File: src/rtl/mem_access_stage.sv
// MEM pipeline stage: drives a single-request data-memory channel, stalls the
// front of the pipeline while a load/store is in flight, and feeds MEM/WB.
module mem_access_stage #(
    parameter int MAX_WAIT = 15
) (
    input  logic        clk,
    input  logic        rst,
    input  logic [63:0] pc_in,
    input  logic        zero_in,
    input  logic [31:0] alu_result_in,
    input  logic [31:0] read_data2_in,
    input  logic [4:0]  write_reg_in,
    input  logic        branch_in,
    input  logic        memwrite_in,
    input  logic        memread_in,
    input  logic        memtoreg_in,
    input  logic        regwrite_in,
    output logic        dmem_req,
    output logic        dmem_we,
    output logic [31:0] dmem_addr,
    output logic [31:0] dmem_wdata,
    input  logic        dmem_ready,
    input  logic [31:0] dmem_rdata,
    output logic        stall,
    output logic        pcsrc,
    output logic [63:0] branch_target,
    output logic [31:0] wb_read_data,
    output logic [31:0] wb_alu_result,
    output logic [4:0]  wb_write_reg,
    output logic        wb_memtoreg,
    output logic        wb_regwrite,
    output logic        mem_err
);
    localparam int CNT_W = (MAX_WAIT < 2) ? 1 : $clog2(MAX_WAIT + 1);

    typedef enum logic [1:0] {
        IDLE = 2'd0,
        REQ  = 2'd1,
        RESP = 2'd2
    } state_t;

    state_t             state_q, state_d;
    logic [CNT_W-1:0]   wait_q, wait_d, wait_inc;
    logic               mem_err_q, mem_err_d;
    logic [31:0]        req_addr_q, req_addr_d;
    logic [31:0]        req_wdata_q, req_wdata_d;
    logic               req_we_q, req_we_d;
    logic [31:0]        rdata_q, rdata_d;
    logic [31:0]        wb_read_data_q, wb_read_data_d;
    logic [31:0]        wb_alu_result_q, wb_alu_result_d;
    logic [4:0]         wb_write_reg_q, wb_write_reg_d;
    logic               wb_memtoreg_q, wb_memtoreg_d;
    logic               wb_regwrite_q, wb_regwrite_d;
    logic               mem_op;

    assign mem_op   = memread_in | memwrite_in;
    assign wait_inc = wait_q + CNT_W'(1);

    always_comb begin
        state_d         = state_q;
        wait_d          = wait_q;
        mem_err_d       = mem_err_q;
        req_addr_d      = req_addr_q;
        req_wdata_d     = req_wdata_q;
        req_we_d        = req_we_q;
        rdata_d         = rdata_q;
        wb_read_data_d  = wb_read_data_q;
        wb_alu_result_d = wb_alu_result_q;
        wb_write_reg_d  = wb_write_reg_q;
        wb_memtoreg_d   = wb_memtoreg_q;
        wb_regwrite_d   = wb_regwrite_q;

        case (state_q)
            IDLE: begin
                if (mem_op) begin
                    req_addr_d    = alu_result_in;
                    req_wdata_d   = read_data2_in;
                    req_we_d      = memwrite_in;
                    wb_regwrite_d = 1'b0;
                    state_d       = REQ;
                end else begin
                    wb_read_data_d  = 32'd0;
                    wb_alu_result_d = alu_result_in;
                    wb_write_reg_d  = write_reg_in;
                    wb_memtoreg_d   = memtoreg_in;
                    wb_regwrite_d   = regwrite_in;
                end
            end
            REQ: begin
                wb_regwrite_d = 1'b0;
                // A response on the timeout edge still counts as a success.
                if (dmem_ready) begin
                    rdata_d = req_we_q ? 32'd0 : dmem_rdata;
                    wait_d  = '0;
                    state_d = RESP;
                end else if (wait_inc == CNT_W'(MAX_WAIT)) begin
                    mem_err_d = 1'b1;
                    rdata_d   = 32'd0;
                    wait_d    = '0;
                    state_d   = RESP;
                end else begin
                    wait_d = wait_inc;
                end
            end
            RESP: begin
                wb_read_data_d  = rdata_q;
                wb_alu_result_d = alu_result_in;
                wb_write_reg_d  = write_reg_in;
                wb_memtoreg_d   = memtoreg_in;
                wb_regwrite_d   = regwrite_in;
                state_d         = IDLE;
            end
            default: state_d = IDLE;
        endcase
    end

    always_ff @(posedge clk) begin
        if (!rst) begin
            state_q         <= IDLE;
            wait_q          <= '0;
            mem_err_q       <= 1'b0;
            req_addr_q      <= 32'd0;
            req_wdata_q     <= 32'd0;
            req_we_q        <= 1'b0;
            rdata_q         <= 32'd0;
            wb_read_data_q  <= 32'd0;
            wb_alu_result_q <= 32'd0;
            wb_write_reg_q  <= 5'd0;
            wb_memtoreg_q   <= 1'b0;
            wb_regwrite_q   <= 1'b0;
        end else begin
            state_q         <= state_d;
            wait_q          <= wait_d;
            mem_err_q       <= mem_err_d;
            req_addr_q      <= req_addr_d;
            req_wdata_q     <= req_wdata_d;
            req_we_q        <= req_we_d;
            rdata_q         <= rdata_d;
            wb_read_data_q  <= wb_read_data_d;
            wb_alu_result_q <= wb_alu_result_d;
            wb_write_reg_q  <= wb_write_reg_d;
            wb_memtoreg_q   <= wb_memtoreg_d;
            wb_regwrite_q   <= wb_regwrite_d;
        end
    end

    assign dmem_req      = (state_q == REQ);
    assign dmem_we       = (state_q == REQ) & req_we_q;
    assign dmem_addr     = req_addr_q;
    assign dmem_wdata    = req_wdata_q;
    assign stall         = ((state_q == IDLE) & mem_op) | (state_q == REQ);
    assign pcsrc         = branch_in & zero_in & (state_q == IDLE);
    assign branch_target = pc_in;
    assign wb_read_data  = wb_read_data_q;
    assign wb_alu_result = wb_alu_result_q;
    assign wb_write_reg  = wb_write_reg_q;
    assign wb_memtoreg   = wb_memtoreg_q;
    assign wb_regwrite   = wb_regwrite_q;
    assign mem_err       = mem_err_q;
endmodule

File: config.mk
export PLATFORM = asap7
export DESIGN_NAME = mem_access_stage
export DESIGN_NICKNAME = d
export VERILOG_FILES = /design/src/rtl/mem_access_stage.sv
export SDC_FILE = /design/constraint.sdc
export NUM_CORES = 1
export LEC_CHECK = 0
export ABC_AREA = 0
export BUFFER_PORTS_ARGS = -buffer_cell BUFx2_ASAP7_75t_R
export CAP_MARGIN = 10
export CORE_MARGIN = 0.5
export CORE_UTILIZATION = 40
export CORNER = BC
export CTS_BUF_LIST = BUFx16f_ASAP7_75t_R
export CTS_CLUSTER_SIZE = 8
export DETAILED_ROUTE_END_ITERATION = 8
export GPL_TIMING_DRIVEN = 1
export PLACE_DENSITY = 0.73
export REMOVE_ABC_BUFFERS = 1
export SLEW_MARGIN = 20
export SYNTH_ARGS = -nofsm -noshare
export SYNTH_HDL_FRONTEND = slang
export SYNTH_SLANG_ARGS = --single-unit
export TNS_END_PERCENT = 20
File: constraint.sdc
# times in ps, capacitances in fF
create_clock -name clk -period 170 [get_ports clk]
set_input_delay 34 -clock clk [delete_from_list [all_inputs] [get_ports clk]]
set_output_delay 34 -clock clk [all_outputs]
set_load 1 [all_outputs]
File: asap7_excerpts/config.mk
# From asap7/config.mk (excerpt)
# A value set with ?= is a default, which the design's own settings replace.
export DONT_USE_CELLS          = *x1p*_ASAP7* *xp*_ASAP7*
export DONT_USE_CELLS          += SDF* ICG*
export IO_PLACER_H             ?= M4
export IO_PLACER_V             ?= M5
export PLACE_DENSITY ?= 0.60
export MIN_ROUTING_LAYER       ?= M2
export MIN_CLK_ROUTING_LAYER   ?= M4
export MAX_ROUTING_LAYER       ?= M7
File: asap7_excerpts/tech.lef
# From asap7/lef/asap7_tech_1x_201209.lef (excerpt)
LAYER M1
  TYPE ROUTING ;
  DIRECTION VERTICAL ;
  PITCH 0.036 ;
  WIDTH 0.018 ;
END M1
LAYER M2
  TYPE ROUTING ;
  DIRECTION HORIZONTAL ;
  WIDTH 0.018 ;
  PITCH 0.045 0.036 ;
END M2
LAYER M3
  TYPE ROUTING ;
  DIRECTION VERTICAL ;
  PITCH 0.036 ;
  WIDTH 0.018 ;
END M3
LAYER M4
  TYPE ROUTING ;
  DIRECTION HORIZONTAL ;
  PITCH 0.048 ;
  WIDTH 0.024 ;
END M4
LAYER M5
  TYPE ROUTING ;
  DIRECTION VERTICAL ;
  PITCH 0.048 ;
  WIDTH 0.024 ;
END M5
LAYER M6
  TYPE ROUTING ;
  DIRECTION HORIZONTAL ;
  PITCH 0.064 ;
  WIDTH 0.032 ;
END M6
LAYER M7
  TYPE ROUTING ;
  DIRECTION VERTICAL ;
  PITCH 0.064 ;
  WIDTH 0.032 ;
  TYPE ROUTING ;
  DIRECTION VERTICAL ;
END M7
# From asap7/lef/asap7sc7p5t_28_R_1x_220121a.lef (excerpt)
SITE asap7sc7p5t
  CLASS CORE ;
  SIZE 0.054 BY 0.270 ;
END asap7sc7p5t
File: asap7_excerpts/setRC.tcl
# From asap7/setRC.tcl (excerpt)
# Resistance in kohm and capacitance in fF, per um of wire. Final timing uses extracted values instead.
set_layer_rc -layer M2 -resistance 4.62311E-02 -capacitance 1.84542E-01
set_layer_rc -layer M3 -resistance 3.63251E-02 -capacitance 1.53955E-01
set_layer_rc -layer M4 -resistance 2.03083E-02 -capacitance 1.89434E-01
set_layer_rc -layer M5 -resistance 1.93005E-02 -capacitance 1.71593E-01
set_layer_rc -layer M6 -resistance 1.18619E-02 -capacitance 1.76146E-01
set_layer_rc -layer M7 -resistance 1.25311E-02 -capacitance 1.47030E-01
set_wire_rc -signal -resistance 3.23151E-02 -capacitance 1.73323E-01
set_wire_rc -clock -resistance 5.13971E-02 -capacitance 1.44549E-01
File: asap7_excerpts/cells.lib
/* Excerpt of the cell library that the flow read, with its values unchanged. Cells: for some kinds
   of gate, the type with the most instances after synthesis (run 1). Some cells of the worst setup
   path after synthesis (run 1) are included. Some of that path's arcs have their delay table, with
   only the index points near the path's slews and loads. All files have the units and conditions of
   the first. Other cells, attributes and tables are omitted. */
/* asap7/lib/NLDM/asap7sc7p5t_INVBUF_RVT_FF_nldm_220122.lib.gz */
library (asap7sc7p5t_INVBUF_RVT_FF_nldm_211120) {
  delay_model : table_lookup;
  capacitive_load_unit (1,ff);
  leakage_power_unit : "1pW";
  time_unit : "1ps";
  voltage_unit : "1V";
  input_threshold_pct_fall : 50;
  input_threshold_pct_rise : 50;
  nom_temperature : 0;
  nom_voltage : 0.77;
  output_threshold_pct_fall : 50;
  output_threshold_pct_rise : 50;
  slew_lower_threshold_pct_fall : 10;
  slew_lower_threshold_pct_rise : 10;
  slew_upper_threshold_pct_fall : 90;
  slew_upper_threshold_pct_rise : 90;
  operating_conditions (PVT_0P77V_0C) {
    process : 1;
    temperature : 0;
    voltage : 0.77;
  }
  lu_table_template (delay_template_7x7_x1) {
    variable_1 : input_net_transition;
    variable_2 : total_output_net_capacitance;
  }
  cell (BUFx6f_ASAP7_75t_R) {
    area : 0.1458;
    pin (Y) {
      direction : output;
      function : "A";
      timing () {
        related_pin : "A";
        timing_sense : positive_unate;
        timing_type : combinational;
        cell_fall (delay_template_7x7_x1) {
          index_1 ("10, 20, 40");
          index_2 ("2.88, 5.76");
          values ( \
            "13.3651, 14.9841", \
            "16.4406, 18.0847", \
            "20.8547, 22.59" \
          );
        }
      }
    }
    pin (A) {
      direction : input;
      capacitance : 1.33316;
    }
  }
  cell (INVx1_ASAP7_75t_R) {
    area : 0.04374;
    leakage_power () {
      value : 32.6162;
    }
    pin (Y) {
      direction : output;
      function : "!A";
    }
    pin (A) {
      direction : input;
      capacitance : 0.683716;
    }
  }
  cell (INVx3_ASAP7_75t_R) {
    area : 0.0729;
    pin (Y) {
      direction : output;
      function : "!A";
      timing () {
        related_pin : "A";
        timing_sense : negative_unate;
        timing_type : combinational;
        cell_fall (delay_template_7x7_x1) {
          index_1 ("40, 80, 160");
          index_2 ("1.44, 2.88");
          values ( \
            "7.5174, 10.3766", \
            "9.16174, 12.9761", \
            "10.7417, 15.8353" \
          );
        }
      }
    }
    pin (A) {
      direction : input;
      capacitance : 1.95945;
    }
  }
}
/* asap7/lib/NLDM/asap7sc7p5t_OA_RVT_FF_nldm_211120.lib.gz */
library (asap7sc7p5t_OA_RVT_FF_nldm_211120) {
  cell (OA211x2_ASAP7_75t_R) {
    area : 0.11664;
    leakage_power () {
      value : 109.87;
    }
    pin (Y) {
      direction : output;
      function : "(A1 * B * C) + (A2 * B * C)";
    }
    pin (A1) {
      direction : input;
      capacitance : 0.541166;
    }
    pin (A2) {
      direction : input;
      capacitance : 0.570419;
    }
    pin (B) {
      direction : input;
      capacitance : 0.437017;
    }
    pin (C) {
      direction : input;
      capacitance : 0.447261;
    }
  }
}
/* asap7/lib/NLDM/asap7sc7p5t_SIMPLE_RVT_FF_nldm_211120.lib.gz */
library (asap7sc7p5t_SIMPLE_RVT_FF_nldm_250407) {
  lu_table_template (delay_template_7x7) {
    variable_1 : input_net_transition;
    variable_2 : total_output_net_capacitance;
  }
  cell (OR4x1_ASAP7_75t_R) {
    area : 0.10206;
    pin (Y) {
      direction : output;
      function : "(A) + (B) + (C) + (D)";
      timing () {
        related_pin : "B";
        timing_sense : positive_unate;
        timing_type : combinational;
        cell_fall (delay_template_7x7) {
          index_1 ("10, 20");
          index_2 ("1.44, 2.88");
          values ( \
            "27.5613, 32.2623", \
            "29.6945, 34.3977" \
          );
        }
      }
    }
    pin (A) {
      direction : input;
      capacitance : 0.65693;
    }
    pin (B) {
      direction : input;
      capacitance : 0.613645;
    }
    pin (C) {
      direction : input;
      capacitance : 0.612334;
    }
    pin (D) {
      direction : input;
      capacitance : 0.630443;
    }
  }
}
/* asap7/lib/NLDM/asap7sc7p5t_SEQ_RVT_FF_nldm_220123.lib */
library (asap7sc7p5t_SEQ_RVT_FF_nldm_220123) {
  lu_table_template (delay_template_7x7) {
    variable_1 : input_net_transition;
    variable_2 : total_output_net_capacitance;
  }
  cell (DFFHQNx1_ASAP7_75t_R) {
    area : 0.2916;
    leakage_power () {
      value : 150.698;
    }
    pin (QN) {
      direction : output;
      function : "IQN";
      timing () {
        related_pin : "CLK";
        timing_sense : non_unate;
        timing_type : rising_edge;
        cell_rise (delay_template_7x7) {
          index_1 ("5, 10");
          index_2 ("2.88, 5.76");
          values ( \
            "42.5329, 51.6495", \
            "44.0722, 53.2093" \
          );
        }
      }
    }
    pin (CLK) {
      direction : input;
      capacitance : 0.52201;
    }
    pin (D) {
      direction : input;
      capacitance : 0.62135;
    }
    ff (IQN,IQNN) {
      clocked_on : "CLK";
      next_state : "!D";
    }
  }
}
* Cells and area after synthesis (run 1), for the excerpt's cell types
Instances and area:
- DFFHQNx1 | number 175, area of all instances 51.030 um^2
- INVx1 | number 170, area of all instances 7.436 um^2
- OA211x2 | number 103, area of all instances 12.014 um^2
- BUFx6f | number 13, area of all instances 1.895 um^2
- OR4x1 | number 2, area of all instances 0.204 um^2
- INVx3 | number 2, area of all instances 0.146 um^2
- other types (25) | number 319, area of all instances 30.064 um^2
- total | number 784, area of all instances 102.789 um^2

* Worst setup path after synthesis (run 1), arc by arc
No wires, ideal clock.
Start of the path: path kind register -> register, clock arrival at the launching flip-flop 0.0 ps
Arc by arc:
- DFFHQNx1 | arc CLK to QN, transitions rise to rise, input transition 0.0 ps, load 5.57 fF, cell delay 49.5 ps
- INVx3 | arc A to Y, transitions rise to fall, input transition 40.9 ps, load 1.92 fF, cell delay 8.5 ps
- OR4x1 | arc B to Y, transitions fall to fall, input transition 11.1 ps, load 1.91 fF, cell delay 29.3 ps
- AO21x2 | arc A2 to Y, transitions fall to fall, input transition 16.4 ps, load 5.53 fF, cell delay 26.2 ps
- BUFx6f | arc A to Y, transitions fall to fall, input transition 18.1 ps, load 5.58 fF, cell delay 17.4 ps
- AO32x2 | arc A3 to Y, transitions fall to fall, input transition 8.4 ps, load 0.62 fF, cell delay 26.0 ps
End of the path: arrival time 156.9 ps, required time 160.6 ps, path slack 3.7 ps

==> impl_metrics.json, run 1 <==
{
  "outcome": "finished, violations left",
  "violations": "setup timing",
  "start_util_pct": 40.4,
  "die_y_um": 17.0,
  "internal_power_mw": 3.27,
  "placedCellCount": 1065,
  "drt_wl_total_mm": 2.71,
  "final-setup-viol-count": 63,
  "period_minus_slack_ps": 194,
  "drc": 0,
  "area_growth_pct": 27.4,
  "grt_pass1_vias": 7011,
  "rr_startpoint": "state_q[0]",
  "crit_family": "flip-flops",
  "syn_inst": 784,
  "maxCapViolCount": 0,
  "synth_cell_type_count": 31,
  "holdWs_ps": 3.44,
  "nets": 1189,
  "final_max_slew_viol_count": 0,
  "synth-simple-area-share_pct": 5.90,
  "highest_layer": "M7",
  "clock_latency_ps": 48,
  "sw_frac_of_total_pct": 24.8,
  "clock_power_share_pct": 42.8,
  "final_layout_size_suffix_gt1_share_pct": 50.2,
  "grt-ovfl-total": 0,
  "dp_hpwl_mm": 1.93,
  "syn_area_per_cell_um2": 0.131,
  "min-delay-path-class": "input pin to flop",
  "avgViaCountPerCell": 6.91,
  "r2r-end": "wb_alu_result[2]",
  "synth_comb_area_leader": "compound AO/OA/AOI/OAI gates",
  "rsz0062_at_grt": "yes",
  "yosysTopAreaCellShare_pct": 49.6,
  "place.port_buffers": 249,
  "rows": 59,
  "critical_path_buf_inv_count": 2,
  "grt_pass1_wl_mm": 3.87,
  "hp-start": "regwrite_in",
  "p_sw_mw": 1.07,
  "clock-sinks": 175,
  "worstHoldEndpoint": "wb_regwrite",
  "wl_m3_um": 974,
  "tritoncts": "built",
  "crit_type": "flop to output pin",
  "start_kind": "flop",
  "ys_ff_latch": 175,
  "m2_length_um": 982,
  "hold_viol": 0,
  "antenna_cells": 0,
  "grt.total_usage_pct": 10.8,
  "routed-via-count": 7916,
  "seqPwrFrac_pct": 40.7,
  "worstPathRequired_ps": 136,
  "synthAdderAreaFrac_pct": 0,
  "dr.pass1.iters": 6,
  "crit_chain": "AND2x2 > BUFx6f > AND3x1 > BUFx2",
  "yosys_warnings": 1,
  "vdd_drop_max_mv": 13.8,
  "slowest_stage": "DFFHQNx2",
  "cts_max_level": 4,
  "synth_compound_area_share_pct": 27.2,
  "r2r_cells": 8,
  "max_clock_freq_mhz": 5150,
  "coreArea_um2": 255,
  "synthXorXnorAreaFrac_pct": 0,
  "die_x_um": 17.0,
  "clk_pin_slew_ps": 11,
  "yosys.area.top_type": "DFFHQNx1",
  "yosysSeqAreaShare_pct": 49.6,
  "cts-root-buf": "BUFx16f",
  "critical_path.max_fanout": 4,
  "power.leakage_nw": 80.3,
  "crit_arrival_ps": 160,
  "cp-end-kind": "output pin",
  "ant_nets": 0,
  "clock_skew_ps": 4.71,
  "drtIter0Drc": 240,
  "post_drt_wl_per_cell_um": 2.36,
  "ios": 378,
  "dieArea_um2": 290,
  "ys_top_cells_by_area": "DFFHQNx1, OA211x2, INVx1, BUFx2, AO21x1",
  "gp_congestion": 0.554,
  "final_cells": 1146,
  "regToRegSetupSlack_ps": -12,
  "worst_pin_slew_ps": 65.8,
  "p_comb_share_pct": 16.5,
  "hold_depth": 3,
  "fin_crit_sh_pct": 114,
  "wl_m4_um": 527,
  "slew_headroom_pct": 79.4,
  "clockBufferDepth": 2,
  "syn_area_um2": 103,
  "p_per_area_nw_per_um2": 33100,
  "crit_path_max_incr_delay_ps": 43,
  "cts_buffers": 17,
  "grt_max_degree": 42,
  "fin_ws_ps": -24.1
}
cell families (layout without fill, tap and decap cells):
family,after synthesis,after routing
AO/OA/AOI/OAI,246,246
buffers and inverters,296,540
flip-flops,175,175
AND/OR/NAND/NOR,67,67
layout make-up:
type / instances / area [µm²]
fill: 1245 / 124
timing repair buffer: 334 / 26.9
clock buffer: 21 / 6.74
clock inverter: 11 / 0.860
tap: 118 / 3.44
sequential: 175 / 51.0
inverter: 174 / 7.73
multi-input combinational: 313 / 34.3
layer usage:
layer | vias to the layer above | track usage, %
M5 | 92 | 2.69
M6 | 12 | 4.46
M2 | 3967 | 25.3
M1 | 2993 | -
M4 | 221 | 8.79
M7 | - | 0
M3 | 631 | 15.4
worst max-delay path by stage:
stage | endpoint | startpoint | depth (start not counted)
after floorplan | wb_read_data[0] | memwrite_in | 4
after global placement | wb_alu_result[10] | memwrite_in | 6
after detailed placement | wb_alu_result[10] | memwrite_in | 6
after CTS | pcsrc | state_q[1] | 4
after global routing | pcsrc | state_q[1] | 4
final | pcsrc | state_q[1] | 4
cell usage in the layout (no fill, tap or decap):
cell type and n:
BUFx2 279, DFFHQNx1 174, INVx1 171, OA211x2 103, AO21x1 68, NAND2x1 39, OAI22x1 32, BUFx3 31
AO32x2 26, BUFx16f 21, BUFx6f 17, NAND2x2 5, NOR2x1 5, INVx2 5, INVx3 4, OA21x2 4
AND3x1 4, AO22x1 3, AO32x1 3, OR3x1 3, AOI21x1 3, BUFx12f 3, OR2x2 2, AND2x2 2
OR4x1 2, AO21x2 2, OAI21x1 2, INVx6 2, INVx5 2, BUFx4f 2, INVx4 1, AND4x2 1
OR5x1 1, AND4x1 1, OR3x2 1, AND5x1 1, BUFx4 1, BUFx10 1, DFFHQNx2 1
power groups by stage:
stage	registers, mW	clock network [mW]	logic, mW
6_report	1.77	1.86	0.715
5_1_grt	1.77	1.92	0.750
4_1_cts	1.77	1.87	0.686
3_5_place_dp	1.81	0	0.659
3_3_place_gp	1.81	0	0.655
2_1_floorplan	1.81	0	0.413
synthesized netlist by cell type:
library cell and number:
AND2x2 2, AND3x1 4, AND4x1 1, AND4x2 1
AND5x1 1, AO21x1 69, AO21x2 1, AO22x1 3
AO32x1 3, AO32x2 26, AOI21x1 3, BUFx2 98
BUFx3 11, BUFx6f 13, DFFHQNx1 175, INVx1 170
INVx2 1, INVx3 2, INVx4 1, NAND2x1 43
NAND2x2 1, NOR2x1 5, OA211x2 103, OA21x2 4
OAI21x1 2, OAI22x1 32, OR2x2 2, OR3x1 3
OR3x2 1, OR4x1 2, OR5x1 1
timing repair:
| action | in CTS | in global routing |
|---|---|---|
| resized for setup | 6 | 19 |
| setup buffers | 6 | 6 |
| hold endpoints to repair | 24 | 8 |
| endpoints found under the setup margin | 4 | 87 |
| pin swaps | 1 | 15 |
| cloned | 0 | 5 |
| hold buffers | 24 | 8 |
tightest hold or removal path, delay by kind of cell:
family          cells  cell delay, ps
buf+inv             1              11
simple gates        1               9
compound gates      1               7
through the flow:
step | utilization [%] | setup TNS, ps | instance area, µm² | power [mW] | setup WS [ps]
2_1_floorplan | - | -27892 | 92.8 | 2.22 | -339
3_3_place_gp | 46.5 | -180 | 118 | 2.47 | -4.58
3_5_place_dp | 46.5 | -314 | 118 | 2.47 | -7.04
4_1_cts | 50.4 | -148 | 128 | 4.32 | -24.6
5_1_grt | 51.4 | -949 | 131 | 4.44 | -31.6
6_report | 51.4 | -544 | 131 | 4.34 | -24.1
(Power assumes the default switching activity.)
==> run 2, diff against run 1 <==
- CORE_UTILIZATION: 40 -> 52
- PLACE_DENSITY: 0.73 -> 0.87
- clock period: 170 -> 240 ps (I/O delays scaled with it)
==> run 2 against run 1 <==
Effect of this change:
- the flow now finishes without violations
- core utilization rose by 12 points
- total power fell by 33%
- design area fell by 6.2%
- register-to-register slack improved by 40 ps
- non-clock buffer count fell by 72
- die area fell by 22%
- clock-buffer cell count fell by 3
- critical path depth fell by 1
- via count fell by 4.0%
- combinational power fell by 36%
- sequential cell count did not move
- global-route usage rose by 2.7 points
- critical endpoint unchanged
- largest power group is now registers
- highest routed layer unchanged
==> impl_metrics.json, run 2 (synthesized netlist as in run 1, its figures left out) <==
{
  "p_comb_share_pct": 15.7,
  "grt_pass1_wl_mm": 3.84,
  "post_cts_resized": 0,
  "coreArea_um2": 193,
  "placed_area_um2": 116,
  "grt.total_usage_pct": 13.5,
  "final_max_slew_viol_count": 0,
  "cp-startpoint": "state_q[1]",
  "cp.depth": 3,
  "cts_setup_buffers": 0,
  "die_x_um": 15.1,
  "drc": 0,
  "grt_pass1_vias": 6974,
  "fill_cells": 895,
  "crit_path_max_incr_delay_ps": 53,
  "r2r-end": "dmem_wdata[24]",
  "cts-root-buf": "BUFx16f",
  "avgViaCountPerCell": 7.19,
  "fin_ws_ps": 14.8,
  "fin_crit_sh_pct": 93.8,
  "rr_startpoint": "state_q[1]",
  "hold_viol": 0,
  "multiInputGateArea_um2": 34.0,
  "final_layout_size_suffix_gt1_share_pct": 45.9,
  "max_clock_freq_mhz": 4440,
  "internal_power_mw": 2.17,
  "regToRegSetupSlack_ps": 28,
  "min-delay-path-class": "input pin to flop",
  "r2r_cells": 4,
  "final-setup-viol-count": 0,
  "period_minus_slack_ps": 225,
  "place.port_buffers": 249,
  "clockBufferDepth": 2,
  "start_util_pct": 53.4,
  "drt_wl_total_mm": 2.56,
  "die_y_um": 15.1,
  "stdcell_area_um2": 123,
  "vdd_drop_max_mv": 8.17,
  "slew_headroom_pct": 56.1,
  "clock_skew_ps": 4.98,
  "routed-via-count": 7603,
  "clock_latency_ps": 46,
  "seqPwrFrac_pct": 43.0,
  "dp_hpwl_mm": 1.87,
  "power.leakage_nw": 72.7,
  "cts_buffers": 17,
  "nets": 1117,
  "critical_path.max_fanout": 17,
  "cts_max_level": 4,
  "post_drt_wl_per_cell_um": 2.43,
  "pre_cts_ws_ps": 41.7,
  "gp_congestion": 0.572,
  "p_sw_mw": 0.741,
  "setup_tns_ps": 0,
  "clock-sinks": 175,
  "crit_family": "simple AND/OR/NAND/NOR gates",
  "sw_frac_of_total_pct": 25.4,
  "worst_pin_slew_ps": 140,
  "grt-ovfl-total": 0,
  "worstPathRequired_ps": 192,
  "hp-start": "dmem_rdata[31]",
  "dieArea_um2": 227,
  "ff_latch_area_um2": 51.0,
  "critical_path_buf_inv_count": 1,
  "crit_chain": "AND2x2 > AND3x1 > BUFx2",
  "tritoncts": "built",
  "area_growth_pct": 19.5,
  "clock_power_share_pct": 41.3,
  "mostFrequentLayoutCell": "BUFx2",
  "crit_arrival_ps": 177,
  "clk_pin_slew_ps": 11,
  "rows": 51,
  "ant_nets": 0,
  "rsz0062_at_grt": "no",
  "start_kind": "flop",
  "crit_type": "flop to output pin",
  "slowest_stage": "DFFHQNx1",
  "cp-end-kind": "output pin",
  "ios": 378,
  "grt_max_degree": 91,
  "outcome": "completed",
  "crit_end": "pcsrc",
  "total_power_mw": 2.92,
  "dr.pass1.iters": 4,
  "antenna_cells": 0,
  "layout_common_cells": "BUFx2, DFFHQNx1, INVx1",
  "p_per_area_nw_per_um2": 23700,
  "maxCapViolCount": 0,
  "drtIter0Drc": 276,
  "hold_buffers": 0
}
-- run 2: cell count changes in the layout (fill, tap and decap cells not counted), sizes merged --
cell,before,now
BUF,355,280
INV,185,187
-- run 2: final cells by class --
class                   instances  area share, %
flip-flops and latches        175           41.5
multi-input cells             313           27.7
repair buffers                262           16.5
inverters                     174           6.29
clock buffers                  18           4.70
well taps                     102           2.42
clock inverters                13          0.890
-- run 2: how the worst min path moves through the flow --
stage / endpoint / slack, ps / cells after the start
3_5_place_dp: wb_read_data[30] / 35 / 1
6_report: rdata_q[31] / 13 / 2
5_1_grt: rdata_q[1] / 10 / 2
2_1_floorplan: wb_read_data[0] / 35 / 1
4_1_cts: rdata_q[1] / 10 / 2
3_3_place_gp: wb_read_data[24] / 35 / 1
-- run 2: metal layers --
metal	routed length [µm]	share of wire [%]	vias up	global-route usage [%]
M2	816	32	3737	28.6
M7	2	0.078	-	0
M4	601	23	207	12.8
M5	133	5.2	74	4.00
M6	101	3.9	20	5.84
M3	909	35	717	19.4
M1	-	-	2848	-
-- run 2: power groups by stage --
stage / clock network [mW] / registers (mW) / logic [mW]
6_report: 1.21 / 1.25 / 0.457
5_1_grt: 1.24 / 1.26 / 0.478
4_1_cts: 1.21 / 1.26 / 0.457
3_5_place_dp: 0 / 1.28 / 0.455
3_3_place_gp: 0 / 1.28 / 0.450
2_1_floorplan: 0 / 1.28 / 0.292
-- run 2: through the flow --
step,std cells,hold WS (ps),utilization (%)
after global placement,1026,34.9,60.2
final,1057,13.0,63.8
after floorplan,662,34.5,-
after CTS,1057,10.3,63.8
after detailed placement,1026,35.1,60.2
after global routing,1057,10.1,63.8
